===== config.mk =====
export PLATFORM = ihp-sg13g2
export DESIGN_NAME = vx_rf_bank_arbiter
export DESIGN_NICKNAME = d
export VERILOG_FILES = /design/src/rtl/vx_rf_bank_arbiter.sv
export SDC_FILE = /design/constraint.sdc
export NUM_CORES = 1
export LEC_CHECK = 0
export BUFFER_PORTS_ARGS = -buffer_cell sg13g2_buf_2
export CAP_MARGIN = 0
export CELL_PAD_IN_SITES_DETAIL_PLACEMENT = 1
export CELL_PAD_IN_SITES_GLOBAL_PLACEMENT = 1
export CORE_MARGIN = 35
export CORE_UTILIZATION = 41
export DETAILED_ROUTE_END_ITERATION = 7
export PLACE_DENSITY_LB_ADDON = 0.1
export SYNTH_ARGS = -nofsm -noshare
export SYNTH_HDL_FRONTEND = slang
export SYNTH_SLANG_ARGS = --single-unit

===== constraint.sdc =====
create_clock -name clk -period 2.5 [get_ports clk]
set_clock_uncertainty 0.05 [all_clocks]
set_input_delay 0.5 -clock clk [delete_from_list [all_inputs] [get_ports clk]]
set_output_delay 0.5 -clock clk [all_outputs]
set_load 0.1 [all_outputs]

===== src/rtl/vx_rf_bank_arbiter.sv =====
// Per-bank round-robin read arbiter for a banked register file.
// Writebacks take priority, and read responses return one cycle after the grant.
module vx_rf_bank_arbiter #(
  parameter int unsigned NUM_REQS    = 4,
  parameter int unsigned NUM_BANKS   = 4,
  parameter int unsigned BANK_ADDR_W = 6,
  parameter int unsigned TAG_W       = 4,
  parameter int unsigned PERF_W      = 16,
  localparam int unsigned BANK_W     = $clog2(NUM_BANKS),
  localparam int unsigned REQ_W      = $clog2(NUM_REQS)
) (
  input  logic                            clk,
  input  logic                            reset,
  input  logic [NUM_REQS-1:0]             req_valid,
  input  logic [NUM_REQS*BANK_W-1:0]      req_bank,
  input  logic [NUM_REQS*BANK_ADDR_W-1:0] req_addr,
  input  logic [NUM_REQS*TAG_W-1:0]       req_tag,
  output logic [NUM_REQS-1:0]             req_ready,
  input  logic                            wb_valid,
  input  logic [BANK_W-1:0]               wb_bank,
  output logic [NUM_BANKS-1:0]            rd_en,
  output logic [NUM_BANKS*BANK_ADDR_W-1:0] rd_addr,
  output logic [NUM_REQS-1:0]             rsp_valid,
  output logic [NUM_REQS*TAG_W-1:0]       rsp_tag,
  output logic [PERF_W-1:0]               perf_conflicts
);

  logic [NUM_BANKS-1:0][REQ_W-1:0] ptr;
  logic [NUM_BANKS-1:0][REQ_W-1:0] gnt_idx;
  logic [NUM_BANKS-1:0]            gnt_hit;
  logic                            conflict_c;

  // Each bank searches upward from its pointer; a writeback on the bank suppresses reads.
  always_comb begin
    logic [REQ_W-1:0] idx;
    idx       = '0;
    gnt_hit   = '0;
    gnt_idx   = '0;
    req_ready = '0;
    rd_en     = '0;
    rd_addr   = '0;
    for (int b = 0; b < NUM_BANKS; b++) begin
      if (!reset && !(wb_valid && wb_bank == BANK_W'(b))) begin
        for (int unsigned k = 0; k < NUM_REQS; k++) begin
          idx = REQ_W'((32'(ptr[b]) + k) % NUM_REQS);
          if (!gnt_hit[b] && req_valid[idx] &&
              req_bank[idx*BANK_W +: BANK_W] == BANK_W'(b)) begin
            gnt_hit[b] = 1'b1;
            gnt_idx[b] = idx;
          end
        end
      end
      if (gnt_hit[b]) begin
        rd_en[b]                                 = 1'b1;
        rd_addr[b*BANK_ADDR_W +: BANK_ADDR_W]    = req_addr[gnt_idx[b]*BANK_ADDR_W +: BANK_ADDR_W];
        req_ready[gnt_idx[b]]                    = 1'b1;
      end
    end
    conflict_c = |(req_valid & ~req_ready);
  end

  // Pointer advance, one-cycle response pipeline and saturating conflict counter.
  always_ff @(posedge clk or posedge reset) begin
    if (reset) begin
      ptr            <= '0;
      rsp_valid      <= '0;
      rsp_tag        <= '0;
      perf_conflicts <= '0;
    end else begin
      for (int b = 0; b < NUM_BANKS; b++) begin
        if (gnt_hit[b]) begin
          ptr[b] <= (gnt_idx[b] == REQ_W'(NUM_REQS - 1)) ? '0 : gnt_idx[b] + 1'b1;
        end
      end
      rsp_valid <= req_ready;
      for (int i = 0; i < NUM_REQS; i++) begin
        if (req_ready[i]) begin
          rsp_tag[i*TAG_W +: TAG_W] <= req_tag[i*TAG_W +: TAG_W];
        end
      end
      if (conflict_c && perf_conflicts != '1) begin
        perf_conflicts <= perf_conflicts + 1'b1;
      end
    end
  end

endmodule


## Yosys cells after proc, flatten, opt, wreduce, memory -nomap -nowiden

Index checks and enable logic that the tools add are counted.

| operators by class | value |
|---|---|
| eq/ne operators | 20 |
| shifts and indexed selects | 20 |
| mux-type cells | 108 |
| reduce and logical (&&, ||, !) cells | 64 |
| bitwise gates (word level) | 5 |
| add/subtract/negate cells | 17 |
| multipliers | 4 |
| order comparisons | 24 |

Operator list:

| cell | number |
|---|---|
| 8-bit by 4-bit indexed part select with 2-bit output | 16 |
| 24-bit by 6-bit indexed part select with 6-bit output | 4 |
| 2-bit by 3-bit < comparator with 1-bit output (second input constant) | 20 |
| 1-bit two-way mux | 56 |
| 2-bit two-way mux | 24 |
| 1-bit logical AND | 41 |
| 1-bit binary-select mux with 2-bit select | 16 |
| 2-bit equality test (second input constant) | 14 |
| 6-bit two-way mux | 4 |
| 1-bit logical NOT | 17 |
| 16-bit by 1-bit adder with 16-bit output (second input constant) | 1 |
| 2-bit by 1-bit adder with 2-bit output (second input constant) | 8 |
| 2-bit adder (second input constant) | 8 |
| 2-bit by 2-bit multiplier with 4-bit output (second input constant) | 4 |
| 4-bit two-way mux | 4 |
| 16-bit inequality test (second input constant) | 1 |
| 4-bit bitwise OR | 3 |
| 2-bit by 1-bit equality test with 1-bit output (second input constant) | 5 |
| 2-bit logical NOT | 5 |
| 1-bit demux with 2-bit select | 4 |
| 2-bit by 1-bit greater-or-equal comparator with 1-bit output (second input constant) | 4 |
| 4-bit bitwise AND | 1 |
| 4-bit inverter | 1 |
| 4-bit OR reduction | 1 |

| storage, ports and cells | value |
|---|---|
| bits in registers | 44 |
| word-level logic and storage cells | 272 |

## Depth between registers and ports, before layout

Gate-level depths: netlist of the first run.

| depth | value |
|---|---|
| word-level depth | 35 |
| gate-level depth with buffers | 13 |

## Worst setup path before layout of the first run

Ideal clock, no wire load.

| timing path | value |
|---|---|
| path kind | input-to-output |
| start point | input port req_bank[1] |
| end point | output port rd_addr[10] |
| setup slack | -0.077 ns |
| required time | 1.950 ns |
| data arrival time | 2.027 ns |
| stages | 10 |
| cells stage by stage | buf_4 nand3b_1 mux2_1 or2_2 and2_1 buf_8 o21ai_1 buf_1 a21oi_1 nor2_1 |

| between the ends | value |
|---|---|
| word-level cells in the longest chain between the ends | 23 |

RTL lines:

| item | line | RTL |
|---|---|---|
| start, declared | 15 | `input logic [NUM_REQS*BANK_W-1:0] req_bank,` |
| 8-bit by 4-bit indexed part select with 2-bit output | 47 | `req_bank[idx*BANK_W +: BANK_W] == BANK_W'(b)) begin` |
| 2-bit by 1-bit equality test with 1-bit output | 47 |  |
| 1-bit logical AND | 46 | `if (!gnt_hit[b] && req_valid[idx] &&` |
| 1-bit two-way mux | 46 |  |
| 1-bit two-way mux | 43 | `if (!reset && !(wb_valid && wb_bank == BANK_W'(b))) begin` |
| 1-bit logical NOT | 46 |  |
| 1-bit logical AND (2 in a row) | 46 |  |
| 1-bit two-way mux | 46 |  |
| (+5 left out) | -- |  |
| 1-bit two-way mux | 43 |  |
| 1-bit logical NOT | 46 |  |
| 1-bit logical AND (2 in a row) | 46 |  |
| 2-bit two-way mux | 46 |  |
| 2-bit two-way mux | 43 |  |
| 2-bit by 2-bit multiplier with 4-bit output | 55 | `rd_addr[b*BANK_ADDR_W +: BANK_ADDR_W] = req_addr[gnt_idx[b]*BANK_ADDR_W +: BANK_ADDR_W];` |
| 24-bit by 6-bit indexed part select with 6-bit output | 55 |  |
| 6-bit two-way mux (*) | 53 | `if (gnt_hit[b]) begin` |
| end, declared | 22 | `output logic [NUM_BANKS*BANK_ADDR_W-1:0] rd_addr,` |

Mark *: on every way between the ends. The rest lies on a longest branch, timed or not. The select of a mux whose other input is x is not followed.

## Worst setup path after layout of the first run

| timing path | value |
|---|---|
| start point | input port req_valid[1] |
| end point | output port rd_addr[0] |

| between the ends | value |
|---|---|
| word-level cells in the longest chain between the ends | 23 |

RTL lines:

| item | line | RTL |
|---|---|---|
| start, declared | 14 | `input logic [NUM_REQS-1:0] req_valid,` |
| 1-bit binary-select mux with 2-bit select | 46 |  |
| 1-bit two-way mux (implied by the code) | 46 |  |
| 1-bit logical AND | 46 |  |
| 1-bit two-way mux | 46 |  |
| 1-bit two-way mux | 43 |  |
| 1-bit logical NOT | 46 |  |
| 1-bit logical AND (2 in a row) | 46 |  |
| 1-bit two-way mux | 46 |  |
| (+5 left out) | -- |  |
| 1-bit two-way mux | 43 |  |
| 1-bit logical NOT | 46 |  |
| 1-bit logical AND (2 in a row) | 46 |  |
| 2-bit two-way mux | 46 |  |
| 2-bit two-way mux | 43 |  |
| 2-bit by 2-bit multiplier with 4-bit output | 55 |  |
| 24-bit by 6-bit indexed part select with 6-bit output | 55 |  |
| 6-bit two-way mux (*) | 53 |  |

Marked as above.

==> results by group, run 1 <==
Run status
  – Status: completed

Global routing
  – Gr usage total: 6.77%
  – GR Util Metal2: 15.1%
  – Most used routing layer in global routing: Metal2
  – Grt ovf: 0
  – First-pass GRT wire length: 29,800 um
  – Vias in the first global route: 4,022
  – Metal4 GRT Util: 0.0447%
  – Metal3 usage: 12.2%
  – Antenna violations before repair: 0
  – Largest net degree at the start of global routing: 9

Worst setup path
  – Worst EP required: 1950 ps
  – R2r endpoint: perf_conflicts[1]$_DFFE_PP0P_
  – Crit path DAT: 1910 ps
  – R2r worst-path depth: 12
  – Critical path endpoint category: output port
  – WS Path Type: primary input to output port
  – CP Max Fanout: 6
  – CP startpoint kind: primary input
  – Crit path capture: rd_addr[0]
  – Worst setup path startpoint: req_valid[1]
  – Slack of the worst reg-to-reg path: 420 ps
  – Crit Reg-Reg Startpoint: ptr[1]$_DFFE_PP0P_

CTS
  – # H-tree levels: 3
  – Clock buffer count from CTS: 9
  – Max Root-Sink Buffers: 2
  – CTS tree: done
  – Clock Sinks: 44
  – Hold buffers post-CTS: 0
  – Root Buffer: buf_4
  – Clk Latency, worst-skew pair: 240 ps
  – Clock transition at the registers of the reported paths: 50 ps

Timing
  – Max-fanout violation count: 0
  – Final WS setup: 36.3 ps
  – Final Max Tran Viols: 0
  – RSZ-0062 raised after global routing: true
  – Crit share post-route: 98.5%
  – Slew HR: 88.8%
  – Final setup violation count: 0
  – Tightest Pin Transition: 282 ps
  – Fin crit period: 2460 ps
  – Max Fclk: 0.406 GHz
  – Final hold violations: 0

Drt
  – Wire per inst: 33.4 um
  – Final ANT Viol Nets: 0
  – Total Routed Length: 20,400 um
  – Via count: 3,855
  – DRT Pass-1 Iters: 4
  – Routed vias/inst: 6.32
  – Iteration-0 DRC Markers: 200
  – Residual DRC: 0

Synthesis
  – Largest family of logic cells by synthesized area: simple AND/OR/NAND/NOR gates
  – Compound-cell area share of the yosys netlist: 19.7%
  – Post-synthesis sequential area ratio: 33.3%
  – Xor/xnor share of the synthesized area: 2.92%
  – Post-synth top area cell: dfrbpq_1
  – Syn Nets: 503
  – Syn avg cell area: 14.5 um2
  – Synth unique cells: 35
  – Ranking of synthesized cells by area: dfrbpq_1 (33%), mux2_1 (11%), a22oi_1 (7.2%)
  – Mapped Area: 6470 um2
  – Post-Syn Instances: 446
  – Synthesized flop and latch total: 44
  – Simple-Gate Fraction of Synth Area: 21.4%
  – Area share of the largest cell type after synthesis: 33.3%
  – Number of synthesis warnings: 1
  – Mux cell area share after synthesis: 12.8%

Floorplanning
  – Die width: 196 um
  – Die area: 38,300 um2
  – # Taps: 0
  – I/O pins: 125
  – Core Box Area: 15,200 um2
  – Initial Util: 42.7%
  – Die height: 196 um
  – Row count: 32

Final layout
  – Share of post-route cells with drive strength above 1: 32.5%
  – Final Cell Area: 9050 um2
  – Highest-count cells in the layout ignoring fill and taps: buf_2 (103), buf_1 (46), dfrbpq_1 (44)
  – Commonest non-fill, non-tap cell in the layout: buf_2
  – Final #Nets: 665
  – Antenna fix cells: 0
  – Synth-to-Final Area Change: 39.9%

Placed design
  – Post-Place Cell Area: 8620 um2
  – DPL Wire Length: 17,300 um
  – Routability cong.: 0.577
  – Setup WS pre-CTS: -35.9 ps
  – # port buffers: 124

Flow run
  – # Max-Cap Violations: 0

Power
  – PwrDens: 355 nW/um2
  – VDD IR max: 6.63 mV
  – Static Leak: 0.404 uW
  – Total Power: 3210 uW

Worst hold path
  – Tightest Hold Check Type: flip-flop to flip-flop
## final cells by class
type                    count  area (um2)
fillers                  1014        6110
multi-input cells         333        3790
repair buffers            189        2780
flip-flops and latches     44        2160
inverters                  31         171
clock buffers               9         131
clock inverters             4        21.8
## state kept, by name (all words and copies together), names as in the netlist
register and cells:
ptr 8, rsp_tag 16, rsp_valid 4, perf_conflicts 16
## power by group
part / internal [uW] / switching (uW)
logic: 481 / 1100
registers: 1230 / 102
clock network: 137 / 173
## stage by stage
stage	hold slack (ps)	cells	setup TNS, ps	util [%]
final	252	610	0	59.7
after global routing	275	610	-119	59.7
after CTS	258	595	0	58.2
after detailed placement	245	577	-35.9	56.9
after global placement	241	577	0	56.9
after floorplan	240	446	0	-
## cell families after synthesis
| logic type | Yosys count |
|---|---|
| AOI/OAI and AO/OA | 119 |
| and+or+nand+nor | 156 |
| buffers and inverters | 69 |
| xor gates and xnor gates | 13 |
| muxes | 45 |
| DFF | 44 |
## critical path, cell delays in order
cell     delay (ps)
buf_8            60
nor2b_2         150
nand2_1         160
o21ai_1         190
and3_1          210
buf_2           140
a22oi_1         100
o21ai_1         140
and2_2          170
buf_16          100
## worst min path at each step
stage                                   start                             end  slack (ps)  cells after the start
2_1_floorplan              ptr[0]$_DFFE_PP0P_              ptr[0]$_DFFE_PP0P_         240                      2
3_3_place_gp   perf_conflicts[10]$_DFFE_PP0P_  perf_conflicts[10]$_DFFE_PP0P_         240                      1
3_5_place_dp    perf_conflicts[5]$_DFFE_PP0P_   perf_conflicts[5]$_DFFE_PP0P_         240                      1
4_1_cts         perf_conflicts[5]$_DFFE_PP0P_   perf_conflicts[5]$_DFFE_PP0P_         260                      1
5_1_grt         perf_conflicts[5]$_DFFE_PP0P_   perf_conflicts[5]$_DFFE_PP0P_         270                      1
6_report        perf_conflicts[5]$_DFFE_PP0P_   perf_conflicts[5]$_DFFE_PP0P_         250                      1
## metal layers
layer	share of wire (%)	wire [um]	up-vias
Metal5	0	0	-
Metal1	-	-	1936
Metal3	49	10000	102
Metal2	48	9680	1817
Metal4	3.3	665	0
## synthesized netlist by cell type
cell      number
inv_1         31
or3_1          1
a221oi_1      15
nor2_2         1
o21ai_1       26
nand2_1       27
nand4_1        7
nor2b_2        2
buf_16         1
mux2_1        40
nor3_1         1
a21oi_1       26
xnor2_1        6
or2_2          2
and4_2         1
and3_1         7
buf_1         19
buf_8          6
a21o_1         8
xor2_1         7
a22oi_1       43
nand2b_1       2
nand3b_1       8
a21oi_2        1
nor2b_1       10
and4_1         2
dfrbpq_1      44
buf_2          5
nand2_2        1
and2_1        17
nor2_1        48
or2_1          3
mux2_2         5
nand3_1       16
buf_4          7
## timing repair
item                                    4_1_cts  5_1_grt
endpoints found under the hold margin         0        0
pin swaps                                     2       20
endpoints found under the setup margin        1       27
gates resized for setup                       1       26
setup buffers                                 5       15
(Power assumes the default switching activity.)
==> run 2, diff against run 1 <==
--- a/config.mk
+++ b/config.mk
@@ -10,7 +10,7 @@
 export CELL_PAD_IN_SITES_DETAIL_PLACEMENT = 1
 export CELL_PAD_IN_SITES_GLOBAL_PLACEMENT = 1
 export CORE_MARGIN = 35
-export CORE_UTILIZATION = 41
+export CORE_UTILIZATION = 44
 export DETAILED_ROUTE_END_ITERATION = 7
 export PLACE_DENSITY_LB_ADDON = 0.1
 export SYNTH_ARGS = -nofsm -noshare
==> constraint.sdc (replaced) <==
create_clock -name clk -period 3 [get_ports clk]
set_clock_uncertainty 0.05 [all_clocks]
set_input_delay 0.6 -clock clk [delete_from_list [all_inputs] [get_ports clk]]
set_output_delay 0.6 -clock clk [all_outputs]
set_load 0.1 [all_outputs]
==> results by group, run 2 (synthesis gave the netlist of run 1 again) <==
Final layout
  – Final Cell Area: 7510 um2 (-17%)
  – Highest-count cells in the layout ignoring fill and taps: buf_2 (125), nor2_1 (47), dfrbpq_1 (44)
  – Regs by FF count: perf_conflicts x16, rsp_tag x16, ptr x8
  – Final #Nets: 629 (-5.4%)
  – Register area: 2160 um2 (unchanged)
  – Antenna fix cells: 0 (unchanged)
  – Area of the multi-input gates: 3670 um2 (-3.2%)
  – Synth-to-Final Area Change: 16.2%
  – Share of post-route cells with drive strength above 1: 26.1% (-6.3 points)
  – Commonest non-fill, non-tap cell in the layout: buf_2
  – FILL cells: 1,046 (+3.2%)

Global routing
  – Gr usage total: 6.77% (about the same)
  – Antenna violations before repair: 0 (unchanged)
  – Vias in the first global route: 3,917 (-2.6%)
  – Grt ovf: 0 (unchanged)
  – First-pass GRT wire length: 28,200 um (-5.3%)
  – Largest net degree at the start of global routing: 9 (unchanged)

Timing
  – Crit share post-route: 96.9%
  – Tightest Pin Transition: 430 ps (+148 ps)
  – Slew HR: 82.9% (-5.9 points)
  – Max-fanout violation count: 0 (unchanged)
  – Setup TNS: 0 ps (unchanged)
  – Fin crit period: 2910 ps
  – Final setup violation count: 0 (unchanged)
  – Final Max Tran Viols: 0 (unchanged)
  – Final WS setup: 93.8 ps (+57.5 ps)
  – RSZ-0062 raised after global routing: false
  – Final hold violations: 0 (unchanged)
  – Max Fclk: 0.344 GHz

Drt
  – Iteration-0 DRC Markers: 167 (-17%)
  – Total Routed Length: 19,300 um (-5.3%)
  – Via count: 3,657 (-5.1%)
  – Residual DRC: 0 (unchanged)
  – Final ANT Viol Nets: 0 (unchanged)
  – Routed vias/inst: 6.37 (+0.81%)
  – DRT Pass-1 Iters: 4 (unchanged)
  – Wire per inst: 33.6 um (+0.66%)

Worst setup path
  – Crit path DAT: 2260 ps (+350 ps)
  – Slowest CP cell: o21ai_1
  – Critical path endpoint category: output port
  – CP Max Fanout: 8 (+2)
  – Worst stage delay on the critical path: 320 ps (+110 ps)
  – Worst EP required: 2350 ps (+400 ps)
  – CP startpoint kind: primary input
  – Critical-path cell list: buf_2 > buf_1 > nand3b_1 > o21ai_1 > nand2_1 > nor2b_1 > o21ai_1 > a22oi_1 > nor2_1 > buf_2
  – WS Path Type: primary input to output port

CTS
  – Root Buffer: buf_4
  – Clock Sinks: 44 (unchanged)
  – Max Root-Sink Buffers: 2 (unchanged)
  – Hold buffers post-CTS: 0 (unchanged)
  – Clock transition at the registers of the reported paths: 50 ps (about the same)
  – CTS tree: done
  – # H-tree levels: 3 (unchanged)
  – Clk Latency, worst-skew pair: 230 ps (about the same)
  – Clock buffer count from CTS: 9 (unchanged)

Floorplanning
  – Initial Util: 45.6% (+2.9 points)
  – Die area: 36,600 um2 (-4.4%)
  – # Taps: 0 (unchanged)
  – Row count: 31 (-3.1%)
  – Core Box Area: 14,200 um2 (-6.5%)
  – Die width: 191 um (-2.2%)
  – Die height: 191 um (-2.2%)
  – I/O pins: 125 (unchanged)

Placed design
  – DPL Wire Length: 16,500 um (-4.7%)
  – Setup WS pre-CTS: 25.1 ps (+61.0 ps)
  – # port buffers: 124 (unchanged)
  – Routability cong.: 0.583 (+1.1%)
  – Post-Place Cell Area: 7340 um2 (-15%)

Flow run
  – # Max-Cap Violations: 0 (unchanged)

Power
  – PwrDens: 338 nW/um2 (-4.7%)
  – VDD IR max: 4.63 mV (-30%)
  – Static Leak: 0.398 uW (-1.6%)

Worst hold path
  – Tightest Hold Check Type: flip-flop to flip-flop

Run status
  – Status: completed
==> run 2: cell count changes in the layout (fill, tap and decap cells not counted), sizes merged <==
cell	before	now
buf	198	162
==> run 2: power by group <==
group | internal (uW) | switching, uW | total, uW
combinational | 298 | 889 | 1190
sequential | 1020 | 82.4 | 1100
clock | 114 | 137 | 252
total | 1430 | 1110 | 2540
==> run 2: repair_timing <==
item / CTS / global route
setup buffers: 0 / 1
gates resized for setup: 0 / 3
hold endpoints to repair: 0 / 0
setup endpoints to repair: 0 / 6
==> run 2: path summary, 6_finish.rpt <==
| path | start | endpoint | slack (ps) | depth (start not counted) |
|---|---|---|---|---|
| worst max-delay path | req_bank[1] | rd_addr[12] | 90 | 10 |
| worst min-delay path | perf_conflicts[5]$_DFFE_PP0P_ | perf_conflicts[5]$_DFFE_PP0P_ | 250 | 1 |
| worst max register to register | ptr[3]$_DFFE_PP0P_ | perf_conflicts[1]$_DFFE_PP0P_ | 940 | 11 |
| worst min register to register | perf_conflicts[5]$_DFFE_PP0P_ | perf_conflicts[5]$_DFFE_PP0P_ | 250 | 1 |
| max in group asynchronous | reset | rsp_tag[14]$_DFFE_PP0P_ | 1600 | 4 |
| min in group asynchronous | reset | ptr[1]$_DFFE_PP0P_ | 780 | 2 |
==> run 2: final cells by class <==
class,instances,share of cell area [%]
repair buffers,153,18.1
multi-input cells,333,48.9
inverters,31,2.25
flip-flops and latches,44,28.7
clock inverters,4,0.290
clock buffers,9,1.74
==> run 2: per-layer routing <==
layer	track usage [%]	wire, um	vias to the layer above
Metal5	0	0	-
Metal4	0	325	0
Metal3	12.0	9480	51
Metal2	15.4	9480	1743
Metal1	-	-	1863
==> run 2: per-stage QoR <==
step / instances / total power (uW) / hold WS (ps) / util [%]
after floorplan: 446 / 2040 / 240 / -
after global placement: 560 / 2290 / 234 / 51.8
after detailed placement: 560 / 2310 / 233 / 51.8
after CTS: 573 / 2570 / 251 / 52.9
after global routing: 574 / 2660 / 272 / 53.0
final: 574 / 2540 / 247 / 53.0
==> run 2: worst max-delay path, delay by kind of cell <==
family / cells / cell delay [ps]
compound gates: 3 / 640
buf+inv: 3 / 460
simple gates: 4 / 540
